--- src/rtl/digit_scan_ctrl_pkg.sv ---
`default_nettype none
// ============================================================================
//  Module      : digit_scan_ctrl_pkg
//  Description : Shared definitions for the 6-digit scan controller.
//                State encodings, digit-count constants and a digit
//                increment helper.
//  Revision    : 1.0 - initial release
// ============================================================================
package digit_scan_ctrl_pkg;

  typedef enum logic [1:0] {
    ST_IDLE  = 2'd0,
    ST_BLANK = 2'd1,
    ST_SHOW  = 2'd2
  } state_e;

  localparam int         NUM_DIGITS = 6;
  localparam logic [2:0] LAST_DIGIT = 3'(NUM_DIGITS - 1);

  // Advance a digit index with wrap-around after the last digit, so the
  // decoder address can never reach 6 or 7.
  function automatic logic [2:0] next_digit(input logic [2:0] d);
    return (d >= LAST_DIGIT) ? 3'd0 : d + 3'd1;
  endfunction

endpackage
`default_nettype wire

--- src/rtl/digit_scan_ctrl_dwell.sv ---
`default_nettype none
// ============================================================================
//  Module      : dwell_counter
//  Description : Loadable down-counter with terminal-count flags. A loaded
//                value N makes the count reach zero N cycles later, so an
//                interval started with a load of N lasts N+1 cycles.
//  Ports       : clk, rst_n      - clock, async active-low reset
//                load_i          - load load_val_i on the next edge
//                load_val_i      - value to load (interval length minus one)
//                tc_o            - count is currently zero
//                tc_next_o       - count will be zero after the next edge
//  Revision    : 1.0 - initial release
// ============================================================================
module dwell_counter #(
  parameter int DIV_W = 16
) (
  input  logic             clk,
  input  logic             rst_n,
  input  logic             load_i,
  input  logic [DIV_W-1:0] load_val_i,
  output logic             tc_o,
  output logic             tc_next_o
);

  logic [DIV_W-1:0] cnt_q;
  logic [DIV_W-1:0] cnt_d;

  always_comb begin
    cnt_d = cnt_q;
    if (load_i) begin
      cnt_d = load_val_i;
    end else if (cnt_q != '0) begin
      cnt_d = cnt_q - DIV_W'(1);
    end
  end

  always_ff @(posedge clk or negedge rst_n) begin
    if (!rst_n) begin
      cnt_q <= '0;
    end else begin
      cnt_q <= cnt_d;
    end
  end

  assign tc_o      = (cnt_q == '0);
  // Lets the parent register an output that must be valid during the final
  // cycle of an interval.
  assign tc_next_o = (cnt_d == '0);

endmodule
`default_nettype wire

--- src/rtl/digit_scan_ctrl.sv ---
`default_nettype none
// ============================================================================
//  Module      : digit_scan_ctrl
//  Description : Scans a 6-digit multiplexed display. Each digit slot is a
//                BLANK gap of BLANK_CYC cycles followed by a SHOW interval of
//                div+1 cycles. All outputs are registered.
//  Ports       : clk    - clock
//                rst_n  - asynchronous active-low reset
//                run    - 1 = keep scanning, 0 = stop after current digit
//                div    - SHOW dwell minus one, captured at BLANK->SHOW
//                en     - decoder enable (high only in SHOW)
//                a      - digit index 0..5
//                wrap   - high during the last SHOW cycle of digit 5
//                busy   - controller not idle
//  Revision    : 1.0 - initial release
// ============================================================================
module digit_scan_ctrl #(
  parameter int DIV_W     = 16,
  parameter int BLANK_CYC = 2    // legal range 1..15
) (
  input  logic             clk,
  input  logic             rst_n,
  input  logic             run,
  input  logic [DIV_W-1:0] div,
  output logic             en,
  output logic [2:0]       a,
  output logic             wrap,
  output logic             busy
);

  import digit_scan_ctrl_pkg::*;

  localparam logic [DIV_W-1:0] BLANK_LOAD = DIV_W'(BLANK_CYC - 1);

  state_e           state_q, state_d;
  logic [2:0]       a_q, a_d;
  logic             en_q, wrap_q, busy_q;
  logic             en_d, wrap_d, busy_d;
  logic             run_q;

  logic             cnt_load;
  logic [DIV_W-1:0] cnt_val;
  logic             cnt_tc;
  logic             cnt_tc_next;

  dwell_counter #(
    .DIV_W (DIV_W)
  ) u_dwell (
    .clk        (clk),
    .rst_n      (rst_n),
    .load_i     (cnt_load),
    .load_val_i (cnt_val),
    .tc_o       (cnt_tc),
    .tc_next_o  (cnt_tc_next)
  );

  // run is sampled into run_q; every decision uses the sampled level, so a
  // short drop of run inside a slot never truncates BLANK or SHOW and only
  // matters if it is still low when SHOW ends.
  always_comb begin
    state_d  = state_q;
    a_d      = a_q;
    cnt_load = 1'b0;
    cnt_val  = BLANK_LOAD;

    case (state_q)
      ST_IDLE: begin
        a_d = 3'd0;
        if (run_q) begin
          state_d  = ST_BLANK;
          cnt_load = 1'b1;
          cnt_val  = BLANK_LOAD;
        end
      end

      ST_BLANK: begin
        if (cnt_tc) begin
          // div is captured here and held in the counter for the whole SHOW.
          state_d  = ST_SHOW;
          cnt_load = 1'b1;
          cnt_val  = div;
        end
      end

      ST_SHOW: begin
        if (cnt_tc) begin
          if (run_q) begin
            state_d  = ST_BLANK;
            a_d      = next_digit(a_q);
            cnt_load = 1'b1;
            cnt_val  = BLANK_LOAD;
          end else begin
            state_d = ST_IDLE;
            a_d     = 3'd0;
          end
        end
      end

      default: begin
        state_d = ST_IDLE;
        a_d     = 3'd0;
      end
    endcase

    // Outputs are derived from the next state so the registered values line
    // up with the state they describe.
    en_d   = (state_d == ST_SHOW);
    busy_d = (state_d != ST_IDLE);
    wrap_d = (state_d == ST_SHOW) && (a_d == LAST_DIGIT) && cnt_tc_next;
  end

  always_ff @(posedge clk or negedge rst_n) begin
    if (!rst_n) begin
      state_q <= ST_IDLE;
      a_q     <= 3'd0;
      en_q    <= 1'b0;
      wrap_q  <= 1'b0;
      busy_q  <= 1'b0;
      run_q   <= 1'b0;
    end else begin
      state_q <= state_d;
      a_q     <= a_d;
      en_q    <= en_d;
      wrap_q  <= wrap_d;
      busy_q  <= busy_d;
      run_q   <= run;
    end
  end

  assign en   = en_q;
  assign a    = a_q;
  assign wrap = wrap_q;
  assign busy = busy_q;

endmodule
`default_nettype wire
--- config.mk ---
export PLATFORM = asap7
export DESIGN_NAME = digit_scan_ctrl
export DESIGN_NICKNAME = d
export VERILOG_FILES = /design/src/rtl/digit_scan_ctrl_pkg.sv /design/src/rtl/digit_scan_ctrl_dwell.sv /design/src/rtl/digit_scan_ctrl.sv
export SDC_FILE = /design/constraint.sdc
export NUM_CORES = 1
export LEC_CHECK = 0
export ABC_AREA = 1
export BUFFER_PORTS_ARGS = -buffer_cell BUFx2_ASAP7_75t_R
export CELL_PAD_IN_SITES_DETAIL_PLACEMENT = 1
export CELL_PAD_IN_SITES_GLOBAL_PLACEMENT = 1
export CORE_MARGIN = 1.5
export CORE_UTILIZATION = 42
export CORNER = TC
export DETAILED_ROUTE_END_ITERATION = 10
export PLACE_DENSITY_LB_ADDON = 0.25
export SYNTH_ARGS = -nofsm -noshare
export SYNTH_HDL_FRONTEND = slang
export SYNTH_HIERARCHICAL = 1
export SYNTH_MINIMUM_KEEP_SIZE = 0
export SYNTH_SLANG_ARGS = --single-unit
--- constraint.sdc ---
# times in ps, capacitances in fF
create_clock -name clk -period 530 [get_ports clk]
set_clock_uncertainty 15 [all_clocks]
set_input_delay 53 -clock clk [delete_from_list [all_inputs] [get_ports clk]]
set_output_delay 53 -clock clk [all_outputs]
set_load 2 [all_outputs]
* Word-level counts from Yosys, hierarchy flattened
Index checks and enable logic that the tools add are counted.
Storage, ports and cells: output and inout port bits 6, input port bits 19, register bits 25, word-level logic and storage cells 38
Operators by class: reductions and logical operators 7, add/sub/neg operators 2, magnitude comparators 1, muxes and demuxes 17, equal/unequal tests 4
Operator list (count):
- 16-bit two-way mux | 4
- 16-bit logical NOT | 2
- 16-bit nonzero test | 1
- 16-bit by 1-bit subtractor with 16-bit output (second input constant) | 1
- 3-bit two-way mux | 3
- 2-bit two-way mux | 3
- 2-bit case mux with 3 select lines | 1
- 3-bit case mux with 2 select lines | 1
- 2-bit == test (second input constant) | 2
- 1-bit two-way mux | 4
- 3-bit by 1-bit adder with 3-bit output (second input constant) | 1
- 3-bit == test (second input constant) | 1
- 3-bit >= comparator (second input constant) | 1
- 1-bit case mux with 3 select lines | 1
- 2-bit by 1-bit == test with 1-bit output (second input constant) | 1
- 1-bit logical AND | 2
- 2-bit logical NOT | 1
- 2-bit nonzero test | 1

* Depth between registers and ports, before layout
Gate-level depths: netlist (run 1).
word-level depth 8, depth in mapped cells 20, depth with buffers taken out 18

* Hierarchy
Netlist (run 1), hierarchy kept.
Modules (own cells, without submodules):
- dwell_counter | area an instance 18.852 um^2, sequential area each 6.065 um^2, instances 1, cells an instance 146
- digit_scan_ctrl | area an instance 9.390 um^2, sequential area each 3.033 um^2, instances 1, cells an instance 76

* Least setup slack after synthesis (run 1)
Ideal clock, no wire load.
path type register to register, start register u_dwell.cnt_q[8], end register wrap_q (netlist: wrap), data required time 506.4 ps, data arrival time 510.4 ps, cell stages (with the launch flop) 21, clock period less this slack 534.0 ps, buffers on the path 2, slack -4.0 ps, setup time 8.6 ps, path through DFFASRHQNx1 > NAND2x2 > NOR2x2 > NAND2x2 > NOR2x1 > BUFx2 > OA211x2 > AO21x1 > BUFx4f > INVx2 > OAI21x1 > OAI21x1 > NOR2x1 > NAND2x1 > NOR2x1 > NAND2x1 > NOR2x2 > INVx1 > AOI21x1 > NAND3x1 > NOR2x2
On the way: longest elaborated chain between the ends 6, elaborated cells between the ends (all ways) 20, those cells by class 1 x add/sub; 2 x eq/ne; 12 x mux; 5 x reduce/logical
RTL lines:
- start: declaration | line digit_scan_ctrl_dwell.sv:25 | logic [DIV_W-1:0] cnt_q;
- start signal: assignment | line digit_scan_ctrl_dwell.sv:41 | cnt_q <= cnt_d;
- 16-bit logical NOT (*) | line digit_scan_ctrl_dwell.sv:45 | assign tc_o = (cnt_q == '0);
- net cnt_tc | line digit_scan_ctrl.sv:43 | logic cnt_tc;
- 1-bit two-way mux, on equally long branches | line digit_scan_ctrl.sv:86, digit_scan_ctrl.sv:77
- 1-bit case mux with 3 select lines (*) | line digit_scan_ctrl.sv:66 | case (state_q)
- net cnt_load | line digit_scan_ctrl.sv:41 | logic cnt_load;
- 16-bit two-way mux (*) | line digit_scan_ctrl_dwell.sv:30 | if (load_i) begin
- net u_dwell.cnt_d[6] | line digit_scan_ctrl_dwell.sv:26 | logic [DIV_W-1:0] cnt_d;
- 16-bit logical NOT (*) | line digit_scan_ctrl_dwell.sv:48 | assign tc_next_o = (cnt_d == '0);
- net cnt_tc_next | line digit_scan_ctrl.sv:44 | logic cnt_tc_next;
- 1-bit logical AND (*) | line digit_scan_ctrl.sv:109 | wrap_d = (state_d == ST_SHOW) && (a_d == LAST_DIGIT) && cnt_tc_next;
- net wrap_d | line digit_scan_ctrl.sv:38 | logic en_d, wrap_d, busy_d;
- end signal: assignment | line digit_scan_ctrl.sv:124 | wrap_q <= wrap_d;
- end: declaration | line digit_scan_ctrl.sv:37 | logic en_q, wrap_q, busy_q;
The timed path passes the listed nets; every way through them passes the cells marked *.

* Worst setup path in the final report (run 1)
start register u_dwell.cnt_q[1], end register wrap_q (netlist: wrap)
On the way: longest elaborated chain between the ends 6, elaborated cells between the ends (all ways) 20, those cells by class 1 x add/sub; 2 x eq/ne; 12 x mux; 5 x reduce/logical
RTL lines (line):
- 16-bit logical NOT (*) | digit_scan_ctrl_dwell.sv:45
- net cnt_tc | digit_scan_ctrl.sv:43
- 1-bit two-way mux, on equally long branches | digit_scan_ctrl.sv:86, digit_scan_ctrl.sv:77
- 1-bit case mux with 3 select lines (*) | digit_scan_ctrl.sv:66
- net cnt_load | digit_scan_ctrl.sv:41
- 16-bit two-way mux (*) | digit_scan_ctrl_dwell.sv:30
- 16-bit logical NOT (*) | digit_scan_ctrl_dwell.sv:48
- net cnt_tc_next | digit_scan_ctrl.sv:44
- 1-bit logical AND (*) | digit_scan_ctrl.sv:109
- net wrap_d | digit_scan_ctrl.sv:38
Marked as above.

==> flow_summary.ini, run 1 <==
[run_status]
status = finished, final reports clean

[logic_synthesis]
syn_area_per_cell_um2 = 0.1272
synth_ff_type = DFFASRHQNx1
synthCells = 222
yosysUniqueCellTypes = 28
ys_seq_area_frac = 0.3221
yosys_warnings = 33
ys_seq_elements = 24
netlist_area_um2 = 28.24
async_flop_share = 1.000

[timing]
slew_violations = 0
period_share = 0.9503
hold_viol_final = 0
post-route-min-period_ps = 503.7
rsz0062_at_grt = false
fmax_mhz = 1985
tightestPinTransition_ps = 106.5
slew_headroom = 0.6673
fin_setup_tns_ps = 0
setup_viol = 0

[setup_path]
cp-end-kind = flip-flop
crit_fanout = 20
crit_path_start_kind = flip-flop
required_ps = 550
worstSetupPathType = flip-flop to flip-flop
reg2reg_slack_ps = 26
arrival_ps = 523

[placement]
routabilityCongestion = 0.5212
dp.cells = 322
numPortBuffers = 24
hpwl_um = 464

[pwr]
peakVddDrop_v = 0.002314
p_leak_uw = 0.02441
power_density_mw_per_mm2 = 9227

[job]
drv_cap = 0

[route]
ant_nets = 0
drt_iter0_markers = 31
vias = 1939
vias_per_cell = 5.754
wl_per_cell_um = 1.677
drc = 0
detail_route.first_pass.iterations = 3
wirelength_um = 565

[floorplanning]
io_pins = 25
start_util = 0.4423
die_x_um = 11.20
core_um2 = 63.85
dieArea_um2 = 125.4
die_h_um = 11.20
row_count = 29

[cts]
cts_htree_levels = 1
tritoncts = done
clock-sinks = 24
clockRootBuffer = BUFx2
insertion_delay_ps = 50
clockBufferDepth = 2
path_clk_slew_ps = 41
cts_buffers = 3

[grt]
grt_pass1_wl_um = 906
gr-total-overflow = 0
grt_max_degree = 25
grtUsageTotal = 0.05648
grt_pass1_vias = 1914

[cells_and_area]
layout.cells.non_filler = 337
layout-drive-gt1-share = 0.2867
final_nets = 299
antenna_cells = 0
nFillCells = 491
area_delta_synth_final_pct = 18.79

[min_path]
holdCritPathClass = input pin to asynchronous set/reset pin
logic make-up after synthesis:
logic type / synth area share
AND/OR/NAND/NOR: 0.4146
flip-flops: 0.3221
XOR/XNOR: 0.03975
other: 0.003098
buffers and inverters: 0.07176
AO/OA/AOI/OAI: 0.1487
registers in the layout, indices dropped and copies added, names as in the netlist:
signal and cells:
busy 1, a 3, wrap 1, state_q 2
u_dwell/cnt_q 16, run_q 1
cells in the final DEF, fill, tap and decap left out, types with 4 or more instances in the layout:
master        n
NOR2x1       32
XNOR2x2       4
AOI21x1      12
AND3x1       17
OR2x2         4
NOR2x2        5
BUFx3         9
NAND2x2       9
NAND2x1      40
AND2x2        4
DFFASRHQNx1  24
OAI21x1      19
BUFx2        30
INVx1        21
TIEHIx1      24
critical path, cell delays in order, from the launching register on:
cell         delay [ps]
DFFASRHQNx1          82
NAND2x2              26
NOR2x2               28
NAND2x2              26
NOR2x1               17
BUFx3                38
AO21x1               36
BUFx4f               35
AND2x2               28
INVx1                11
OAI21x1              13
AOI21x1              18
NAND2x1              14
NOR2x1               15
NAND3x1              15
NOR2x2               11
INVx1                10
AOI21x1              15
NAND3x1              16
NOR2x2               11
layout make-up:
cell class	instances	area (µm²)	area share
multi-input cells	163	17.03	0.5076
flip-flops and latches	24	9.098	0.2712
repair buffers	38	3.018	0.08996
well taps	58	1.691	0.05041
inverters	26	1.268	0.03781
tie cells	24	1.050	0.03129
clock buffers	4	0.3937	0.01173
routing by layer:
| metal | vias to the layer above | wire length [µm] | global-route usage |
|---|---|---|---|
| M2 | 1062 | 227 | 0.1235 |
| M3 | 72 | 284 | 0.1162 |
| M6 | 0 | 0 | 0 |
| M4 | 22 | 32 | 0.01549 |
| M5 | 0 | 21 | 0.01800 |
| M1 | 783 | - | - |
| M7 | - | 0 | 0 |
cell usage after synthesis (3+ instances only):
library cell   n  area [µm²]
XOR2x2         3      0.4811
XNOR2x2        4      0.6415
AOI21x1       12       1.400
INVx1         21      0.9185
AND2x2         4      0.3499
INVx2          3      0.1750
NOR2x1        32       2.799
NAND3x1        3      0.4811
OAI21x1       19       2.216
NOR2x2         5      0.7290
DFFASRHQNx1   24       9.098
OR2x2          4      0.3499
NAND2x1       40       3.499
NAND2x2        9       1.312
AND3x1        17       1.487
AO21x1         3      0.2624
metrics by stage:
| stage | util | hold slack [ps] | cell area (µm²) | setup WS, ps | power (µW) |
|---|---|---|---|---|---|
| final | 0.5255 | 12.25 | 33.55 | 26.33 | 309.6 |
| after global routing | 0.5255 | 9.936 | 33.55 | 2.320 | 323.3 |
| after CTS | 0.5131 | 10.84 | 32.76 | 11.50 | 299.1 |
| after detailed placement | 0.5035 | 43.52 | 32.15 | 17.10 | 270.6 |
| after global placement | 0.5035 | 43.43 | 32.15 | 22.48 | 269.8 |
| after floorplan | - | 16.84 | 29.22 | 0.05007 | 252.2 |
path summary, 6_finish.rpt:
path | endpoint | depth (start not counted) | startpoint
setup / recovery | wrap$_DFF_PN0_ | 19 | u_dwell/cnt_q[1]$_DFF_PN0_
hold / removal | a[0]$_DFF_PN0_ | 2 | rst_n
setup reg to reg | wrap$_DFF_PN0_ | 19 | u_dwell/cnt_q[1]$_DFF_PN0_
hold reg to reg | u_dwell/cnt_q[9]$_DFF_PN0_ | 3 | u_dwell/cnt_q[9]$_DFF_PN0_
max in group asynchronous | u_dwell/cnt_q[13]$_DFF_PN0_ | 2 | rst_n
min in group clk | run_q$_DFF_PN0_ | 3 | run
report_power, final:
part,internal (µW),switching [µW],leakage (µW)
clock network,12.2,16.5,0.000443
logic,78.5,111,0.0201
registers,67.4,23.4,0.00388
total,158,151,0.0244
repair_timing:
action,in CTS,in global routing
endpoints found under the setup margin,0,1
setup buffers,0,8
gates resized for setup,0,1
endpoints found under the hold margin,25,0
hold buffers,3,0
Power figures use the tool's default switching activity.
==> inputs of run 2 (changes only) <==
--- a/config.mk
+++ b/config.mk
@@ -9,7 +9,6 @@
 export BUFFER_PORTS_ARGS = -buffer_cell BUFx2_ASAP7_75t_R
 export CELL_PAD_IN_SITES_DETAIL_PLACEMENT = 1
 export CELL_PAD_IN_SITES_GLOBAL_PLACEMENT = 1
-export CORE_MARGIN = 1.5
 export CORE_UTILIZATION = 42
 export CORNER = TC
 export DETAILED_ROUTE_END_ITERATION = 10
==> run 2 against run 1 <==
Cell count increased by 1.5%. Critical path depth unchanged. Largest cell class unchanged. Worst setup slack got worse by 4.2 ps.
==> flow_summary.ini, run 2 (synthesis results as in run 1) <==
[cells_and_area]
largest_reg_flops = 16
layout-drive-gt1-share = 0.2943
final_common_cell = NAND2x1
top_register = u_dwell/cnt_q
fin_util = 0.5110
area_delta_synth_final_pct = 19.52
mostFrequentLayoutCells = 40 x NAND2x1, 32 x NOR2x1, 30 x BUFx2
layout.cells.non_filler = 342
final_nets = 303
antenna_cells = 0

[floorplanning]
dieArea_um2 = 104.0
row_count = 30
io_pins = 25
core_um2 = 66.05
die_x_um = 10.20
start_util = 0.4276
die_h_um = 10.20

[route]
ant_nets = 0
drt_iter0_markers = 36
m2_length_um = 229
drc = 0
wl_m4_um = 23
vias = 1983
detail_route.first_pass.iterations = 2
vias_per_cell = 5.798
wl_per_cell_um = 1.608
wl_m3_um = 281
wirelength_um = 550

[timing]
worst_slack_ps = 22.13
rsz0062_at_grt = false
hold_ws_ps = 13.00
slew_violations = 0
tightestPinTransition_ps = 109.5
hold_viol_final = 0
slew_headroom = 0.6579
setup_viol = 0
fin_setup_tns_ps = 0
post-route-min-period_ps = 507.9
period_share = 0.9583
fmax_mhz = 1969

[setup_path]
required_ps = 550
arrival_ps = 528
cp_slowest_cell = DFFASRHQNx1
crit_path_start_kind = flip-flop
cpMostUsedCell = NOR2x1
cp-end-kind = flip-flop
crit_chain = NAND2x2 > NOR2x1 > NAND2x2 > NOR2x1 > BUFx3 > AO21x1 > BUFx3 > AND2x2 > INVx1 > OAI21x1 > AOI21x1 > NAND2x1 > NOR2x1 > NAND3x1 > NOR2x2 > INVx1 > AOI21x1 > NAND3x1 > NOR2x2
max_stage_delay_ps = 87
worstSetupPathType = flip-flop to flip-flop
crit_fanout = 20

[grt]
grt_max_degree = 25
grtUsageTotal = 0.06923
grt_pass1_vias = 1934
grt_pass1_wl_um = 885
gr-total-overflow = 0

[pwr]
pwr-share-comb = 0.641
p_leak_uw = 0.02457
internal_power_uw = 156.7
p_switching_uw = 152.6
swShare = 0.4933
peakVddDrop_v = 0.001781
power_density_mw_per_mm2 = 9165
p_clk_frac = 0.071
pwr-share-seq = 0.288

[placement]
routabilityCongestion = 0.5359
numPortBuffers = 24
hpwl_um = 448.3
dp.cells = 324
dp_worst_setup_slack_ps = 15.67

[cts]
clockRootBuffer = BUFx2
cts_buffers = 3
insertion_delay_ps = 50
tritoncts = done
clockBufferDepth = 2
cts_htree_levels = 1
ctsResizeCount = 0
clock-sinks = 24
path_clk_slew_ps = 39

[run_status]
status = finished, final reports clean

[job]
drv_cap = 0

[min_path]
holdCritPathClass = input pin to asynchronous set/reset pin
[run 2: cell count changes in the layout (fill, tap and decap cells not counted), sizes merged]
cell / previous run / this run
BUF: 42 / 45
[run 2: what timing repair did]
action                                  in CTS  in global routing
hold buffers                                 3                  0
endpoints found under the setup margin       0                  1
endpoints found under the hold margin       22                  0
setup buffers                                0                 12
[run 2: power groups by stage]
stage	clock [µW]	combinational, µW	sequential [µW]
final	21.8	198	89.2
after floorplan	0	161	91.7
after global placement	0	176	94.6
after CTS	22.3	178	93.3
after global routing	23.7	208	90.5
after detailed placement	0	177	95.1
[run 2: worst paths after layout]
kind | start | to | slack (ps) | cells past startpoint
min in group clk | run | run_q$_DFF_PN0_ | 16 | 3
worst min-delay path | rst_n | u_dwell/cnt_q[5]$_DFF_PN0_ | 13 | 2
max in group asynchronous | rst_n | u_dwell/cnt_q[2]$_DFF_PN0_ | 459 | 2
worst max-delay path | u_dwell/cnt_q[4]$_DFF_PN0_ | wrap$_DFF_PN0_ | 22 | 19
worst min register to register | u_dwell/cnt_q[9]$_DFF_PN0_ | u_dwell/cnt_q[9]$_DFF_PN0_ | 64 | 3
worst max register to register | u_dwell/cnt_q[4]$_DFF_PN0_ | wrap$_DFF_PN0_ | 22 | 19
[run 2: layout make-up]
type / instances / area [µm²]
Fill cell: 504 / 32.29
Sequential cell: 24 / 9.098
Multi-Input combinational cell: 163 / 17.03
Timing Repair Buffer: 42 / 3.339
Inverter: 26 / 1.268
Tie cell: 24 / 1.050
Tap cell: 60 / 1.750
Clock buffer: 3 / 0.2187
[run 2: metal layers]
layer,global-route usage,part of all wire
M5,0.01918,0.027
M6,0,0
M3,0.1409,0.51
M4,0.01282,0.042
M2,0.1637,0.42
M7,0,0
[run 2: metrics by stage]
stage               power, µW  area (µm²)
finish                  309.3       33.75
global route            322.6       33.75
global placement        270.8       32.21
floorplan               252.2       29.22
CTS                     293.2       32.64
detailed placement      271.9       32.21
[run 2: worst max-delay path, delay by kind of cell (launching register included)]
family,cells,cell delay [ps]
buf+inv,4,98
flops,1,87
compound gates,4,82
simple gates,11,204
==> inputs of run 3 (changes only) <==
--- a/config.mk
+++ b/config.mk
@@ -5,14 +5,13 @@
 export SDC_FILE = /design/constraint.sdc
 export NUM_CORES = 1
 export LEC_CHECK = 0
-export ABC_AREA = 1
 export BUFFER_PORTS_ARGS = -buffer_cell BUFx2_ASAP7_75t_R
 export CELL_PAD_IN_SITES_DETAIL_PLACEMENT = 1
 export CELL_PAD_IN_SITES_GLOBAL_PLACEMENT = 1
 export CORE_UTILIZATION = 42
 export CORNER = TC
 export DETAILED_ROUTE_END_ITERATION = 10
-export PLACE_DENSITY_LB_ADDON = 0.25
+export PLACE_DENSITY = 0.82
 export SYNTH_ARGS = -nofsm -noshare
 export SYNTH_HDL_FRONTEND = slang
 export SYNTH_HIERARCHICAL = 1
==> run 3 against run 2 <==
Combinational power down 32%. Sequential power increased by 7.0%. Total power decreased by 18%. Largest power group unchanged. Critical path depth decreased by 5. Global-route usage grew 0.25 points. Area after synthesis down 9.0%. Core utilization up 0.61 points. Cell count down 12%. Synthesized cell count shrank 13%. Sequential cell count stayed put. Highest routed layer unchanged. Count of clock-buffer cells in the layout unchanged.
==> flow_summary.ini, run 3 <==
[grt]
grt_pass1_wl_um = 905
use_m3 = 0.1499
gr-total-overflow = 0
grt_pass1_vias = 1956
m2_usage = 0.1584
top_usage_layer = M2
grt_max_degree = 25
m4_usage = 0.01540
grtUsageTotal = 0.07173

[cells_and_area]
layout.cells.non_filler = 300
antenna_cells = 0
final_common_cell = BUFx2
layout-drive-gt1-share = 0.3893
mostFrequentLayoutCells = 30 x BUFx2, 24 x DFFASRHQNx1, 24 x TIEHIx1
area_delta_synth_final_pct = 18.26
nFillCells = 431
top_register = u_dwell/cnt_q
largest_reg_flops = 16
final_nets = 264

[setup_path]
cp_num_buf_inv = 3
crit_family = simple AND/OR/NAND/NOR gates
worstSetupPathType = flip-flop to flip-flop
arrival_ps = 529
crit_path_start_kind = flip-flop
required_ps = 552
cpMostUsedCell = AND3x1
cp-end-kind = flip-flop
cp_slowest_cell = DFFASRHQNx1
crit_fanout = 24
max_stage_delay_ps = 83
crit_chain = AND5x2 > AND3x4 > NAND2x2 > INVx5 > AO21x1 > INVx1 > BUFx6f > AND3x1 > AO32x1 > OR3x1 > AND5x1 > AND4x2 > AND3x1 > OA211x2

[floorplanning]
die_x_um = 9.823
io_pins = 25
dieArea_um2 = 96.49
core_um2 = 58.79
row_count = 28
start_util = 0.4373
die_h_um = 9.823

[timing]
hold_viol_final = 0
post-route-min-period_ps = 507.7
tightestPinTransition_ps = 105.3
slew_headroom = 0.6709
setup_viol = 0
slew_violations = 0
fin_setup_tns_ps = 0
rsz0062_at_grt = false
fmax_mhz = 1970
period_share = 0.9579

[logic_synthesis]
syn_area_per_cell_um2 = 0.1332
synthTopCellsByArea = DFFASRHQNx1 35%, AND2x2 7.5%, AO21x1 5.4%
synth_ff_type = DFFASRHQNx1
synth.top_cell.area_share = 0.3539
synth_largest_area_cell = DFFASRHQNx1
yosysUniqueCellTypes = 42
ys_seq_area_frac = 0.3539
yosys_warnings = 33
synthTopCellsByCount = 24 x DFFASRHQNx1, 23 x INVx1, 22 x AND2x2, 16 x AO21x1, 13 x AND3x1
synthCells = 193
ys_seq_elements = 24
netlist_area_um2 = 25.71
async_flop_share = 1.000
synthMostInstantiatedCell = DFFASRHQNx1

[cts]
cts-hold-fix-buffers = 3
clockBufferDepth = 2
ctsResizeCount = 0
path_clk_slew_ps = 42
clockRootBuffer = BUFx2
tritoncts = done
clock-sinks = 24
cts_setup_buffers = 0
cts_buffers = 3
cts_htree_levels = 1
insertion_delay_ps = 51

[route]
wirelength_um = 534
vias = 1911
drt_iter0_markers = 14
vias_per_cell = 6.370
drc = 0
wl_per_cell_um = 1.780
detail_route.first_pass.iterations = 4
ant_nets = 0

[pwr]
power_density_mw_per_mm2 = 8348
peakVddDrop_v = 0.001651
p_leak_uw = 0.02338

[placement]
hpwl_um = 412.5
numPortBuffers = 24
dp.cells = 293
routabilityCongestion = 0.5495

[min_path]
holdCritPathClass = input pin to asynchronous set/reset pin

[run_status]
status = finished, final reports clean

[job]
drv_cap = 0
==> run 3: final timing paths <==
path / start / end / slack (ps) / cells past startpoint
max: u_dwell/cnt_q[1]$_DFF_PN0_ / wrap$_DFF_PN0_ / 22 / 14
min: rst_n / u_dwell/cnt_q[3]$_DFF_PN0_ / 10 / 2
max reg2reg: u_dwell/cnt_q[1]$_DFF_PN0_ / wrap$_DFF_PN0_ / 22 / 14
min reg2reg: run_q$_DFF_PN0_ / state_q[0]$_DFF_PN0_ / 37 / 1
max in group asynchronous: rst_n / u_dwell/cnt_q[12]$_DFF_PN0_ / 462 / 2
min in group clk: run / run_q$_DFF_PN0_ / 14 / 3
==> run 3: layout make-up <==
type                    count  area (µm²)  share of cell area
multi-input cells         132       14.46              0.4758
flip-flops and latches     24       9.098              0.2993
repair buffers             34       2.639             0.08681
well taps                  56       1.633             0.05372
inverters                  26       1.225             0.04029
tie cells                  24       1.050             0.03453
clock buffers               3      0.2187            0.007194
clock inverters             1     0.07290            0.002398
==> run 3: cell families (layout without fill, tap and decap cells) <==
| logic type | Yosys count | in the layout | share of synthesized area |
|---|---|---|---|
| simple gates | 77 | 77 | 0.3103 |
| other cells | 2 | 24 | 0.003403 |
| compound gates | 48 | 48 | 0.2082 |
| buf+inv | 35 | 64 | 0.07998 |
| xor+xnor | 7 | 7 | 0.04424 |
| flops | 24 | 24 | 0.3539 |
==> run 3: report_power, final <==
| group | internal (µW) | total [µW] | leakage [µW] | switching [µW] |
|---|---|---|---|---|
| combinational | 71.6 | 134 | 0.0191 | 62.9 |
| clock | 6.71 | 23.9 | 0.000281 | 17.2 |
| sequential | 73.1 | 95.4 | 0.00404 | 22.3 |
| total | 151 | 254 | 0.0234 | 102 |
==> run 3: stage by stage <==
stage,utilization,power [µW],hold slack (ps),area (µm²),setup slack [ps]
finish,0.5171,253.8,10.24,30.40,22.33
CTS,0.5171,253.6,10.80,30.40,25.04
detailed placement,0.5084,230.2,43.60,29.89,32.01
global placement,0.5084,229.8,43.48,29.89,34.67
global route,0.5171,263.6,11.25,30.40,6.272
floorplan,-,210.8,16.84,26.67,33.04
==> run 3: worst register-to-register path: stages (launching register included) <==
cell         delay (ps)
DFFASRHQNx1          83
AND5x2               43
AND3x4               33
NAND2x2              31
INVx5                19
AO21x1               27
INVx1                13
BUFx6f               30
AND3x1               32
AO32x1               24
OR3x1                21
AND5x1               40
AND4x2               35
AND3x1               23
OA211x2              26
==> run 3: layer usage <==
layer / up-vias / routed length, µm
M1: 740 / -
M2: 1062 / 211
M3: 91 / 267
M4: 18 / 35
M5: 0 / 20
M6: 0 / 0
M7: - / 0
